[src/rtl/drum_pkg.sv]
// drum_pkg: command encodings and shared types for the drum trigger block.
package drum_pkg;

  typedef logic [7:0] cmd_t;

  localparam cmd_t CMD_KICK = 8'h02;
  localparam cmd_t CMD_CAL  = 8'h80;
  localparam cmd_t CMD_INT1 = 8'h01;
  localparam cmd_t CMD_INT2 = 8'h03;

  // Read-out handshake: ACTIVE is exactly "mcu_done high"; RELEASE waits for
  // mcu_load to return low before another byte may be offered.
  typedef enum logic [1:0] {
    TX_IDLE    = 2'd0,
    TX_ACTIVE  = 2'd1,
    TX_RELEASE = 2'd2
  } tx_state_e;

  // Source slots of the enqueue arbiter, in priority order.
  localparam int SRC_KICK = 0;
  localparam int SRC_CAL  = 1;
  localparam int SRC_INT1 = 2;
  localparam int SRC_INT2 = 3;
  localparam int N_SRC    = 4;

endpackage

[src/rtl/btn_debounce.sv]
// btn_debounce: 2-FF synchronizer, stability counter and one-cycle press
// pulse for an active-low asynchronous push button.
module btn_debounce
  import drum_pkg::*;
#(
  parameter int DEBOUNCE_CYCLES = 64
) (
  input  logic clk,
  input  logic rst_n,
  input  logic btn_n_i,
  output logic press_o
);

  localparam int CNT_W = (DEBOUNCE_CYCLES > 1) ? $clog2(DEBOUNCE_CYCLES) : 1;
  localparam logic [CNT_W-1:0] CNT_LAST = CNT_W'(DEBOUNCE_CYCLES - 1);

  logic [1:0]       sync_q;
  logic             stable_q, stable_d;
  logic [CNT_W-1:0] cnt_q, cnt_d;
  logic             press_q, press_d;

  // Synchronize the raw button; idle level is released (high).
  always_ff @(posedge clk or negedge rst_n) begin
    // NOTE: non-blocking assignments in clocked blocks so every flop samples
    // the pre-edge value of its neighbours, as real hardware does.
    if (!rst_n) sync_q <= 2'b11;
    else        sync_q <= {sync_q[0], btn_n_i};
  end

  // Accept a new level only after DEBOUNCE_CYCLES consecutive differing
  // samples; a debounced high-to-low change is one press.
  always_comb begin
    // NOTE: every variable gets a default before any branch, so no path
    // leaves one unassigned and no latch is inferred.
    stable_d = stable_q;
    cnt_d    = '0;
    press_d  = 1'b0;
    if (sync_q[1] != stable_q) begin
      if (cnt_q == CNT_LAST) begin
        stable_d = sync_q[1];
        press_d  = ~sync_q[1];
      end else begin
        cnt_d = cnt_q + 1'b1;
      end
    end
  end

  // Debounce state registers.
  always_ff @(posedge clk or negedge rst_n) begin
    if (!rst_n) begin
      stable_q <= 1'b1;
      cnt_q    <= '0;
      press_q  <= 1'b0;
    end else begin
      stable_q <= stable_d;
      cnt_q    <= cnt_d;
      press_q  <= press_d;
    end
  end

  assign press_o = press_q;

endmodule

[src/rtl/drum_trigger_top_integrated.sv]
// drum_trigger_top_integrated: debounced buttons -> command FIFO -> DONE/LOAD
// handshaked SPI mode-0 read-out to the MCU; also idles the BNO085 SPI ports,
// sequences the sensor reset and drives the status LEDs.
// Optional build macro SENSOR_INT_TRIGGER_EN: falling edges of int1/int2
// enqueue CMD_INT1/CMD_INT2 once the sensor is initialized.
module drum_trigger_top_integrated
  import drum_pkg::*;
#(
  parameter int CLK_HZ           = 12_000_000,
  parameter int DEBOUNCE_CYCLES  = 64,
  parameter int RST_HOLD_CYCLES  = 1024,
  parameter int HEARTBEAT_CYCLES = CLK_HZ / 2,
  parameter int FIFO_DEPTH       = 4
) (
  input  logic clk,
  input  logic fpga_rst_n,
  input  logic mcu_sck,
  input  logic mcu_sdi,
  output logic mcu_sdo,
  input  logic mcu_load,
  output logic mcu_done,
  output logic sclk,
  output logic mosi,
  output logic bno085_rst_n,
  input  logic miso1,
  input  logic miso2,
  output logic cs_n1,
  output logic cs_n2,
  input  logic int1,
  input  logic int2,
  input  logic calibrate_btn_n,
  input  logic kick_btn_n,
  output logic led_initialized,
  output logic led_error,
  output logic led_heartbeat
);

  localparam int PTR_W = (FIFO_DEPTH > 1) ? $clog2(FIFO_DEPTH) : 1;
  localparam int RST_W = $clog2(RST_HOLD_CYCLES + 1);
  localparam int HB_W  = $clog2(HEARTBEAT_CYCLES + 1);
  localparam logic [RST_W-1:0] RST_LAST = RST_W'(RST_HOLD_CYCLES - 1);
  localparam logic [HB_W-1:0]  HB_LAST  = HB_W'(HEARTBEAT_CYCLES - 1);

  // ---------------------------------------------------------------- inputs
  logic       kick_press, cal_press;
  logic [2:0] sck_sync_q, load_sync_q;   // [1] synchronized, [2] previous
  logic       sck_rise, sck_fall, load_rise, load_low;
  logic [N_SRC-1:0] src_set;
  logic       unused_inputs;

  btn_debounce #(.DEBOUNCE_CYCLES(DEBOUNCE_CYCLES)) u_kick_db (
    .clk     (clk),
    .rst_n   (fpga_rst_n),
    .btn_n_i (kick_btn_n),
    .press_o (kick_press)
  );

  btn_debounce #(.DEBOUNCE_CYCLES(DEBOUNCE_CYCLES)) u_cal_db (
    .clk     (clk),
    .rst_n   (fpga_rst_n),
    .btn_n_i (calibrate_btn_n),
    .press_o (cal_press)
  );

  // Synchronize MCU clock and load, keeping one extra stage for edge detect.
  always_ff @(posedge clk or negedge fpga_rst_n) begin
    if (!fpga_rst_n) begin
      sck_sync_q  <= '0;
      load_sync_q <= '0;
    end else begin
      sck_sync_q  <= {sck_sync_q[1:0], mcu_sck};
      load_sync_q <= {load_sync_q[1:0], mcu_load};
    end
  end

  assign sck_rise  =  sck_sync_q[1] & ~sck_sync_q[2];
  assign sck_fall  = ~sck_sync_q[1] &  sck_sync_q[2];
  assign load_rise =  load_sync_q[1] & ~load_sync_q[2];
  assign load_low  = ~load_sync_q[1];

  assign src_set[SRC_KICK] = kick_press;
  assign src_set[SRC_CAL]  = cal_press;

  logic init_q;

`ifdef SENSOR_INT_TRIGGER_EN
  logic [2:0] int1_sync_q, int2_sync_q;

  // Synchronize the active-low sensor interrupts for falling-edge detect.
  always_ff @(posedge clk or negedge fpga_rst_n) begin
    if (!fpga_rst_n) begin
      int1_sync_q <= '1;
      int2_sync_q <= '1;
    end else begin
      int1_sync_q <= {int1_sync_q[1:0], int1};
      int2_sync_q <= {int2_sync_q[1:0], int2};
    end
  end

  assign src_set[SRC_INT1] = int1_sync_q[2] & ~int1_sync_q[1] & init_q;
  assign src_set[SRC_INT2] = int2_sync_q[2] & ~int2_sync_q[1] & init_q;
  assign unused_inputs     = ^{mcu_sdi, miso1, miso2, CLK_HZ[0]};
`else
  assign src_set[SRC_INT1] = 1'b0;
  assign src_set[SRC_INT2] = 1'b0;
  assign unused_inputs     = ^{mcu_sdi, miso1, miso2, int1, int2, CLK_HZ[0]};
`endif

  // ------------------------------------------------------------ arbitration
  logic [N_SRC-1:0] pend_q, pend_d, pend_clr;
  logic             wr_req, fifo_wr, overflow;
  cmd_t             wr_data;
  logic             fifo_full, fifo_empty;

  // Pick one pending source per cycle, kick > calibrate > int1 > int2.
  always_comb begin
    wr_req   = 1'b0;
    wr_data  = CMD_KICK;
    pend_clr = '0;
    if (pend_q[SRC_KICK]) begin
      wr_req = 1'b1; wr_data = CMD_KICK; pend_clr[SRC_KICK] = 1'b1;
    end else if (pend_q[SRC_CAL]) begin
      wr_req = 1'b1; wr_data = CMD_CAL;  pend_clr[SRC_CAL]  = 1'b1;
    end else if (pend_q[SRC_INT1]) begin
      wr_req = 1'b1; wr_data = CMD_INT1; pend_clr[SRC_INT1] = 1'b1;
    end else if (pend_q[SRC_INT2]) begin
      wr_req = 1'b1; wr_data = CMD_INT2; pend_clr[SRC_INT2] = 1'b1;
    end
  end

  // A new event wins over the clear of the same slot so none is lost.
  assign pend_d   = (pend_q & ~pend_clr) | src_set;
  assign fifo_wr  = wr_req & ~fifo_full;
  assign overflow = wr_req &  fifo_full;

  // Pending flags.
  always_ff @(posedge clk or negedge fpga_rst_n) begin
    if (!fpga_rst_n) pend_q <= '0;
    else             pend_q <= pend_d;
  end

  // ------------------------------------------------------------------- FIFO
  cmd_t         mem_q [FIFO_DEPTH];
  logic [PTR_W:0] wr_ptr_q, rd_ptr_q;
  logic         pop;
  cmd_t         fifo_head;

  assign fifo_empty = (wr_ptr_q == rd_ptr_q);
  assign fifo_full  = (wr_ptr_q[PTR_W] != rd_ptr_q[PTR_W]) &&
                      (wr_ptr_q[PTR_W-1:0] == rd_ptr_q[PTR_W-1:0]);
  assign fifo_head  = mem_q[rd_ptr_q[PTR_W-1:0]];

  // Command storage.
  always_ff @(posedge clk) begin
    // NOTE: storage is not reset; the pointers define what is valid, so
    // clearing them on reset empties the queue without resetting the array.
    if (fifo_wr) mem_q[wr_ptr_q[PTR_W-1:0]] <= wr_data;
  end

  // Read/write pointers with a wrap bit to tell full from empty.
  always_ff @(posedge clk or negedge fpga_rst_n) begin
    if (!fpga_rst_n) begin
      wr_ptr_q <= '0;
      rd_ptr_q <= '0;
    end else begin
      if (fifo_wr) wr_ptr_q <= wr_ptr_q + 1'b1;
      if (pop)     rd_ptr_q <= rd_ptr_q + 1'b1;
    end
  end

  // ------------------------------------------------------- read-out FSM
  tx_state_e state_q, state_d;
  logic      start_tx, done_q;

  // Handshake state register; done is registered alongside it.
  always_ff @(posedge clk or negedge fpga_rst_n) begin
    if (!fpga_rst_n) begin
      state_q <= TX_IDLE;
      done_q  <= 1'b0;
    end else begin
      state_q <= state_d;
      done_q  <= (state_d == TX_ACTIVE);
    end
  end

  // Offer a byte when the queue is non-empty; after a pop, wait for load low.
  always_comb begin
    state_d = state_q;
    unique case (state_q)
      TX_IDLE:    if (!fifo_empty) state_d = TX_ACTIVE;
      TX_ACTIVE:  if (load_rise)   state_d = TX_RELEASE;
      TX_RELEASE: if (load_low)    state_d = fifo_empty ? TX_IDLE : TX_ACTIVE;
      default:                     state_d = TX_IDLE;
    endcase
  end

  // Strobes: freeze the head as done rises; pop on load edge while done.
  always_comb begin
    start_tx = (state_d == TX_ACTIVE) && (state_q != TX_ACTIVE);
    pop      = (state_q == TX_ACTIVE) && load_rise;
  end

  // ----------------------------------------------------- SPI shift datapath
  cmd_t     tx_q, tx_d;
  logic [2:0] bit_idx_q, bit_idx_d;
  logic     tx_exh_q, tx_exh_d;
  logic     sck_armed_q, sck_armed_d;

  // Step the bit index on each falling SCK that follows a rising one; stop
  // (no wrap) after bit 0 has been shifted out.
  always_comb begin
    tx_d        = tx_q;
    bit_idx_d   = bit_idx_q;
    tx_exh_d    = tx_exh_q;
    sck_armed_d = sck_armed_q;
    if (start_tx) begin
      tx_d        = fifo_head;
      bit_idx_d   = 3'd7;
      tx_exh_d    = 1'b0;
      sck_armed_d = 1'b0;
    end else if (state_q == TX_ACTIVE) begin
      if (sck_rise) begin
        sck_armed_d = 1'b1;
      end else if (sck_fall && sck_armed_q) begin
        sck_armed_d = 1'b0;
        if (bit_idx_q == 3'd0) tx_exh_d  = 1'b1;
        else                   bit_idx_d = bit_idx_q - 3'd1;
      end
    end
  end

  // Shift datapath registers.
  always_ff @(posedge clk or negedge fpga_rst_n) begin
    if (!fpga_rst_n) begin
      tx_q        <= '0;
      bit_idx_q   <= '0;
      tx_exh_q    <= 1'b0;
      sck_armed_q <= 1'b0;
    end else begin
      tx_q        <= tx_d;
      bit_idx_q   <= bit_idx_d;
      tx_exh_q    <= tx_exh_d;
      sck_armed_q <= sck_armed_d;
    end
  end

  assign mcu_sdo  = done_q & ~tx_exh_q & tx_q[bit_idx_q];
  assign mcu_done = done_q;

  // -------------------------------------------- sensor reset and LEDs
  logic [RST_W-1:0] rst_cnt_q;
  logic [HB_W-1:0]  hb_cnt_q;
  logic             hb_q, err_q;

  // Hold the sensor in reset for RST_HOLD_CYCLES, then release for good.
  always_ff @(posedge clk or negedge fpga_rst_n) begin
    if (!fpga_rst_n) begin
      rst_cnt_q <= '0;
      init_q    <= 1'b0;
    end else if (!init_q) begin
      if (rst_cnt_q == RST_LAST) init_q    <= 1'b1;
      else                       rst_cnt_q <= rst_cnt_q + 1'b1;
    end
  end

  // Heartbeat toggles every HEARTBEAT_CYCLES; error is sticky on a drop.
  always_ff @(posedge clk or negedge fpga_rst_n) begin
    if (!fpga_rst_n) begin
      hb_cnt_q <= '0;
      hb_q     <= 1'b0;
      err_q    <= 1'b0;
    end else begin
      if (hb_cnt_q == HB_LAST) begin
        hb_cnt_q <= '0;
        hb_q     <= ~hb_q;
      end else begin
        hb_cnt_q <= hb_cnt_q + 1'b1;
      end
      if (overflow) err_q <= 1'b1;
    end
  end

  assign bno085_rst_n    = init_q;
  assign led_initialized = init_q;
  assign led_heartbeat   = hb_q;
  assign led_error       = err_q;

  // Sensor SPI ports parked idle.
  assign sclk  = 1'b0;
  assign mosi  = 1'b0;
  assign cs_n1 = 1'b1;
  assign cs_n2 = 1'b1;

endmodule

[config.mk]
export PLATFORM = ihp-sg13g2
export DESIGN_NAME = drum_trigger_top_integrated
export DESIGN_NICKNAME = d
export VERILOG_FILES = /design/src/rtl/drum_pkg.sv /design/src/rtl/btn_debounce.sv /design/src/rtl/drum_trigger_top_integrated.sv
export SDC_FILE = /design/constraint.sdc
export NUM_CORES = 1
export LEC_CHECK = 0
export BUFFER_PORTS_ARGS = -buffer_cell sg13g2_buf_4
export CAP_MARGIN = 0
export CORE_MARGIN = 20
export CORE_UTILIZATION = 59
export DETAILED_ROUTE_END_ITERATION = 7
export GPL_TIMING_DRIVEN = 0
export PLACE_DENSITY = 0.85
export SLEW_MARGIN = 20
export SYNTH_ARGS = -nofsm -noshare
export SYNTH_HDL_FRONTEND = slang
export SYNTH_SLANG_ARGS = --single-unit
[constraint.sdc]
create_clock -name clk -period 1.7 [get_ports clk]
set_input_delay 0.255 -clock clk [delete_from_list [all_inputs] [get_ports clk]]
set_output_delay 0.255 -clock clk [all_outputs]
set_load 0.02 [all_outputs]
### Word level (Yosys, flattened, before mapping)

Memory sizes are Yosys's and may differ from the RTL's. A register that Yosys moved wholly into a read port is not among the register bits.
Index checks and enable logic that the tools add are counted.

| word-level totals | value |
|---|---|
| register bits after elaboration | 81 |
| bits in read-only memories | 0 |
| latch bits | 0 |
| memories | 1 |
| memory bits (writable) | 32 |
| word-level logic and storage cells | 132 |
| input bits | 11 |

| operators by class | value |
|---|---|
| shift operators | 0 |
| equality and inequality tests | 15 |
| bitwise operators | 20 |
| order comparisons | 1 |
| multiplexer cells | 48 |
| reduce and logical (&&, ||, !) cells | 17 |
| $mul | 0 |
| add/subtract/negate cells | 7 |
| divide/modulo/power cells | 0 |

Memories:

| name | depth | bits a word | read ports | clocked after memory_dff | wr ports | line | RTL |
|---|---|---|---|---|---|---|---|
| mem_q | 4 | 8 | 1 | 1 | 1 | drum_trigger_top_integrated.sv:143 | `cmd_t mem_q [FIFO_DEPTH];` |

Operator list:

| kind | count |
|---|---|
| two-way mux 1 bit | 28 |
| two-way mux 6 bit | 4 |
| adder 23 x 1 -> 23 bit, second input constant | 1 |
| equality test 23 bit, second input constant | 1 |
| two-way mux 23 bit | 1 |
| two-way mux 3 bit | 6 |
| two-way mux 8 bit | 2 |
| adder 6 x 1 -> 6 bit, second input constant | 2 |
| equality test 6 bit, second input constant | 2 |
| adder 11 x 1 -> 11 bit, second input constant | 1 |
| equality test 11 x 10 -> 1 bit, second input constant | 1 |
| two-way mux 2 bit | 5 |
| inverter 1 bit | 10 |
| AND reduction 2 bit | 4 |
| AND reduction 4 bit | 2 |
| bitwise AND 1 bit | 7 |
| adder 3 x 1 -> 3 bit, second input constant | 2 |
| one-hot mux 2 bit (3 select lines) | 1 |
| nonzero test 2 bit | 3 |
| bitwise AND 4 bit | 1 |
| equality test 2 x 1 -> 1 bit, second input constant | 2 |
| logical AND 1 bit | 4 |
| < comparator 3 x 4 -> 1 bit, second input constant | 1 |
| != test 2 x 1 -> 1 bit, second input constant | 2 |
| other kinds (13) | 15 |

### Depth between registers and ports, before layout

| depth | value |
|---|---|
| depth in word-level cells | 8 |
| gate-level depth with buffers | 7 |
| mapped depth without buffers | 5 |

### Cells and area by module

A second synthesis with hierarchy kept.

| unflattened totals | value |
|---|---|
| cell total of the unflattened synthesis | 376 |
| area total of the unflattened synthesis | 7665.8 µm² |

By module, submodules not included:

| module | times used | area each (µm²) | cells each |
|---|---|---|---|
| drum_trigger_top_integrated | 1 | 6228.8 | 312 |
| btn_debounce | 2 | 718.5 | 32 |

### Worst setup path after synthesis

OpenSTA, ideal clock, no wires.

| timing path | value |
|---|---|
| path kind | register to register |
| start point | reg hb_cnt_q[0] |
| end point | reg hb_cnt_q[22] |
| period minus slack after synthesis | 1308 ps |
| cell stages (with the launch flop) | 7 |
| path buffers | 1 |
| path slack | 392 ps |
| data arrival time | 1184 ps |
| data required time | 1576 ps |
| path through | dfrbpq_1 and4_2 and4_1 buf_8 nand4_1 or3_1 a21oi_1 |

| between the ends | value |
|---|---|
| word-level cells in the longest chain between the ends | 2 |
| elaborated cells between the ends (all ways) | 3 |
| classes of those cells | add/sub: 1; eq/ne: 1; mux: 1 |

RTL lines:

| what | line | RTL |
|---|---|---|
| from (decl) | drum_trigger_top_integrated.sv:252 | `logic [HB_W-1:0] hb_cnt_q;` |
| from (signal assigned) | drum_trigger_top_integrated.sv:277 | `hb_cnt_q <= hb_cnt_q + 1'b1;` |
| adder 23 x 1 -> 23 bit or equality test 23 bit (tied branches) | drum_trigger_top_integrated.sv:277, drum_trigger_top_integrated.sv:273 |  |
| two-way mux 23 bit * | drum_trigger_top_integrated.sv:273 | `if (hb_cnt_q == HB_LAST) begin` |

Every way passes the cells marked *; elsewhere a longest branch is shown, timed or not.
A chain may end at the register's enable or synchronous reset.

### Worst setup path in the final report

| timing path | value |
|---|---|
| start point | reg rd_ptr_q[0] |
| end point | mem mem_q[2][0] (netlist name) |

| between the ends | value |
|---|---|
| word-level cells in the longest chain between the ends | 6 |

RTL lines:

| what | line | RTL |
|---|---|---|
| from (decl) | drum_trigger_top_integrated.sv:144 | `logic [PTR_W:0] wr_ptr_q, rd_ptr_q;` |
| from (signal assigned) | drum_trigger_top_integrated.sv:167 | `if (pop) rd_ptr_q <= rd_ptr_q + 1'b1;` |
| equality test 2 bit | drum_trigger_top_integrated.sv:150 | `(wr_ptr_q[PTR_W-1:0] == rd_ptr_q[PTR_W-1:0]);` |
| logical AND 1 bit | drum_trigger_top_integrated.sv:149 | `assign fifo_full = (wr_ptr_q[PTR_W] != rd_ptr_q[PTR_W]) &&` |
| inverter 1 bit | drum_trigger_top_integrated.sv:133 | `assign fifo_wr = wr_req & ~fifo_full;` |
| bitwise AND 1 bit | drum_trigger_top_integrated.sv:133 |  |
| two-way mux 1 bit | drum_trigger_top_integrated.sv:157 | `if (fifo_wr) mem_q[wr_ptr_q[PTR_W-1:0]] <= wr_data;` |
| two-way mux 1 bit (not written as such) | drum_trigger_top_integrated.sv:157 |  |
| to (decl) | drum_trigger_top_integrated.sv:143 |  |

Every way passes these cells.

==> key figures <==
Outcome
  – Status: complete, but fails checks
  – Failing checks: max-fanout violations

Routing
  – DRT antenna net count: 0
  – Final wirelength: 9580 um
  – Via count: 2,619
  – DRC: 0
  – Pre-antenna DRT Iters: 4
  – Routed WL per cell: 22.5 um
  – DR iter-0 viols: 144
  – Vias/cell: 6.15

Job
  – Max cap viols: 0

STA
  – RSZ-0062 raised after global routing: no
  – Peak Freq: 0.682 GHz
  – Setup violators final: 0
  – Worst-Margin Slew: 326 ps
  – Fin. Hold Viols: 0
  – Max-slew violation count: 0
  – Slew headroom: 87.0%
  – Max-fanout violation count: 1
  – Post-route clock period utilization: 86.3%
  – Clk_skew: 3.85 ps
  – TNS Setup: 0 ps
  – Min Clock Period, post-route: 1470 ps

Synthesis
  – Syn_area_per_cell: 20.5 um2
  – Post-synthesis xor/xnor area fraction: 7.97%
  – Top-count cell post-synth: dfrbpq_1
  – Post-Syn Area: 7460 um2
  – Cell variety after synth: 33
  – Multiplexer share of the synthesized area: 5.42%
  – Sequential share of the synthesized area: 62.4%
  – Yosys warns: 1
  – Combinational family with the most area after synthesis: simple AND/OR/NAND/NOR gates
  – Synth top area cells: dfrbpq_1 (62%), xnor2_1 (5.6%), mux2_1 (3.9%), nor2_1 (2.4%), xor2_1 (2.3%)
  – Yosys reg bits: 95
  – Synth top area share: 62.4%
  – Cell accounting for the most synthesized area: dfrbpq_1
  – Post-synthesis simple-gate area fraction: 16.0%
  – Synth cell count leaders: dfrbpq_1 (95), xnor2_1 (29), inv_1 (26)
  – Syn Inst Count: 364
  – Post-synthesis compound-gate area fraction: 4.74%
  – Top_reg_cell synth: dfrbpq_1

Clock network
  – Inserted Clock Buffers: 17
  – Hold Buf Count CTS: 2
  – CTS sink count: 95
  – Post-CTS setup buffer count: 0
  – Total number of H-tree levels: 4
  – CTS tree: built
  – Clk root buf: buf_4
  – Clock Path Buffers: 2
  – Post_cts resized: 0
  – Clock transition at path regs: 40 ps
  – Worst skew pair latency: 330 ps

Layout
  – Final net count: 438
  – Area growth syn-to-layout: 10.9%
  – Fillers: 535
  – Layout cell share with drive strength beyond 1: 8.22%
  – Final cell count without fillers: 426
  – Ant. Diodes: 0
  – Post-layout instance area: 8280 um2
  – Finished Core Util: 67.5%

Global routing
  – Number of global-route vias before repair: 2,668
  – Global-route wire length before repair: 16,300 um
  – Initial antenna violation count: 0
  – Pin count of the biggest net entering global routing: 17
  – Grt ovf: 0
  – Gr usage total: 6.03%

Power
  – Pwr/cell area: 522 nW/um2
  – Pleak: 301 nW
  – Maximum VDD drop: 5750 uV

Worst setup path
  – Reg2reg start: rd_ptr_q[0]
  – Req. time, crit path: 1910 ps
  – Slowest CP cell: nor3_1
  – Buf/Inv on CP: 1
  – Critical path class: reg2reg
  – CP top delay family: simple AND/OR/NAND/NOR gates
  – CP startpoint kind: flop
  – Crit path from: rd_ptr_q[0]
  – Crit path DAT: 1680 ps
  – Largest stage delay, worst path: 300 ps
  – Crit-path cells: buf_1, xnor2_1, nand3_1, nand2b_1, nor3_1, mux2_1
  – Critical Path Sink Type: flop
  – Crit path max fanout: 7

Die
  – Starting Density: 60.9%
  – Die ar.: 23,200 um2
  – Chip height: 152 um
  – Well Taps: 0
  – # rows: 29
  – Die width: 152 um
  – Core ar.: 12,300 um2
  – I/O pins: 21

Placement
  – Placed inst area: 7850 um2
  – Cells after DPL: 406
  – Port Buffers: 11
  – Dpl hpwl: 7040 um
  – GPL Wtd Cong: 0.486

Hold path
  – HP Start: calibrate_btn_n
  – Worst min path class: in2reg
==> worst register-to-register path: stages, from the launching register on <==
cell and delay [ps]:
dfrbpq_1 170, buf_1 220, xnor2_1 160, nand3_1 120, nand2b_1 150, nor3_1 300, mux2_1 230
==> cell families (layout without fill, tap and decap cells) <==
group                  Yosys count  in the layout
AO/OA/AOI/OAI                   38             38
XOR/XNOR                        41             41
buffers and inverters           38             86
flip-flops                      95             95
multiplexers                    19             19
other                            2             16
AND/OR/NAND/NOR                131            131
==> power by group <==
| group | switching [mW] | internal (mW) | total [mW] |
|---|---|---|---|
| logic | 0.0432 | 0.0220 | 0.0653 |
| registers | 0.00908 | 3.02 | 3.03 |
| clock network | 0.514 | 0.711 | 1.23 |
| total | 0.567 | 3.75 | 4.32 |
==> layer usage <==
metal,GRT usage [%],vias up,wire (um)
Metal5,0,-,0
Metal3,8.59,28,3840
Metal1,-,1423,-
Metal2,16.5,1168,5600
Metal4,0,0,137
==> path summary, 6_finish.rpt <==
check | cells past startpoint | slack, ps | to
worst min register to register | 0 | 190 | u_cal_db.sync_q[1]
worst max-delay path | 6 | 230 | mem_q[2][0]
worst max register to register | 6 | 230 | mem_q[2][0]
min in group asynchronous | 3 | 380 | hb_cnt_q[1]
worst min-delay path | 2 | 40 | u_cal_db.sync_q[0]
max in group asynchronous | 5 | 760 | rst_cnt_q[0]
==> through the flow <==
step | total power [mW] | worst slack (ps) | hold WS [ps]
after floorplan | 3.08 | 392 | 184
after global placement | 3.11 | 293 | 184
after detailed placement | 3.12 | 249 | 184
after CTS | 4.35 | 194 | 26.1
after global routing | 4.42 | 83.3 | 19.4
final | 4.32 | 233 | 42.5
==> cells in the final DEF (no fill, tap or decap), drive strengths merged, types with 3 or more instances in the layout <==
cell     n
a21oi   16
and2     5
buf     57
dfrbpq  95
inv     27
mux2    16
mux4     3
nand2   22
nand2b   7
nand3   19
nand4   13
nor2    26
nor2b   12
nor3    12
nor4     6
o21ai   19
tiehi   14
xnor2   29
xor2    12
==> sequential cells by signal, summed over array words and instances (netlist names), 2 cells and up <==
| register | count |
|---|---|
| rd_ptr_q | 3 |
| u_cal_db.sync_q | 2 |
| sck_sync_q | 3 |
| u_kick_db.sync_q | 2 |
| rst_cnt_q | 11 |
| load_sync_q | 3 |
| bit_idx_q | 3 |
| mem_q | 12 |
| hb_cnt_q | 23 |
| u_kick_db.cnt_q | 6 |
| tx_q | 3 |
| u_cal_db.cnt_q | 6 |
| pend_q | 4 |
| wr_ptr_q | 3 |
==> layout make-up <==
class                           count  area [um2]  share of cell area, %
Buffer                             12         107                   1.29
Clock buffer                       17         392                   4.73
Clock inverter                      1        5.44                 0.0658
Inverter                           26         142                   1.71
Multi-Input combinational cell    229        2550                   30.8
Sequential cell                    95        4650                   56.2
Tie cell                           16         116                   1.40
Timing Repair Buffer               30         316                   3.81
Note: power is estimated with default switching activity, not from simulation.
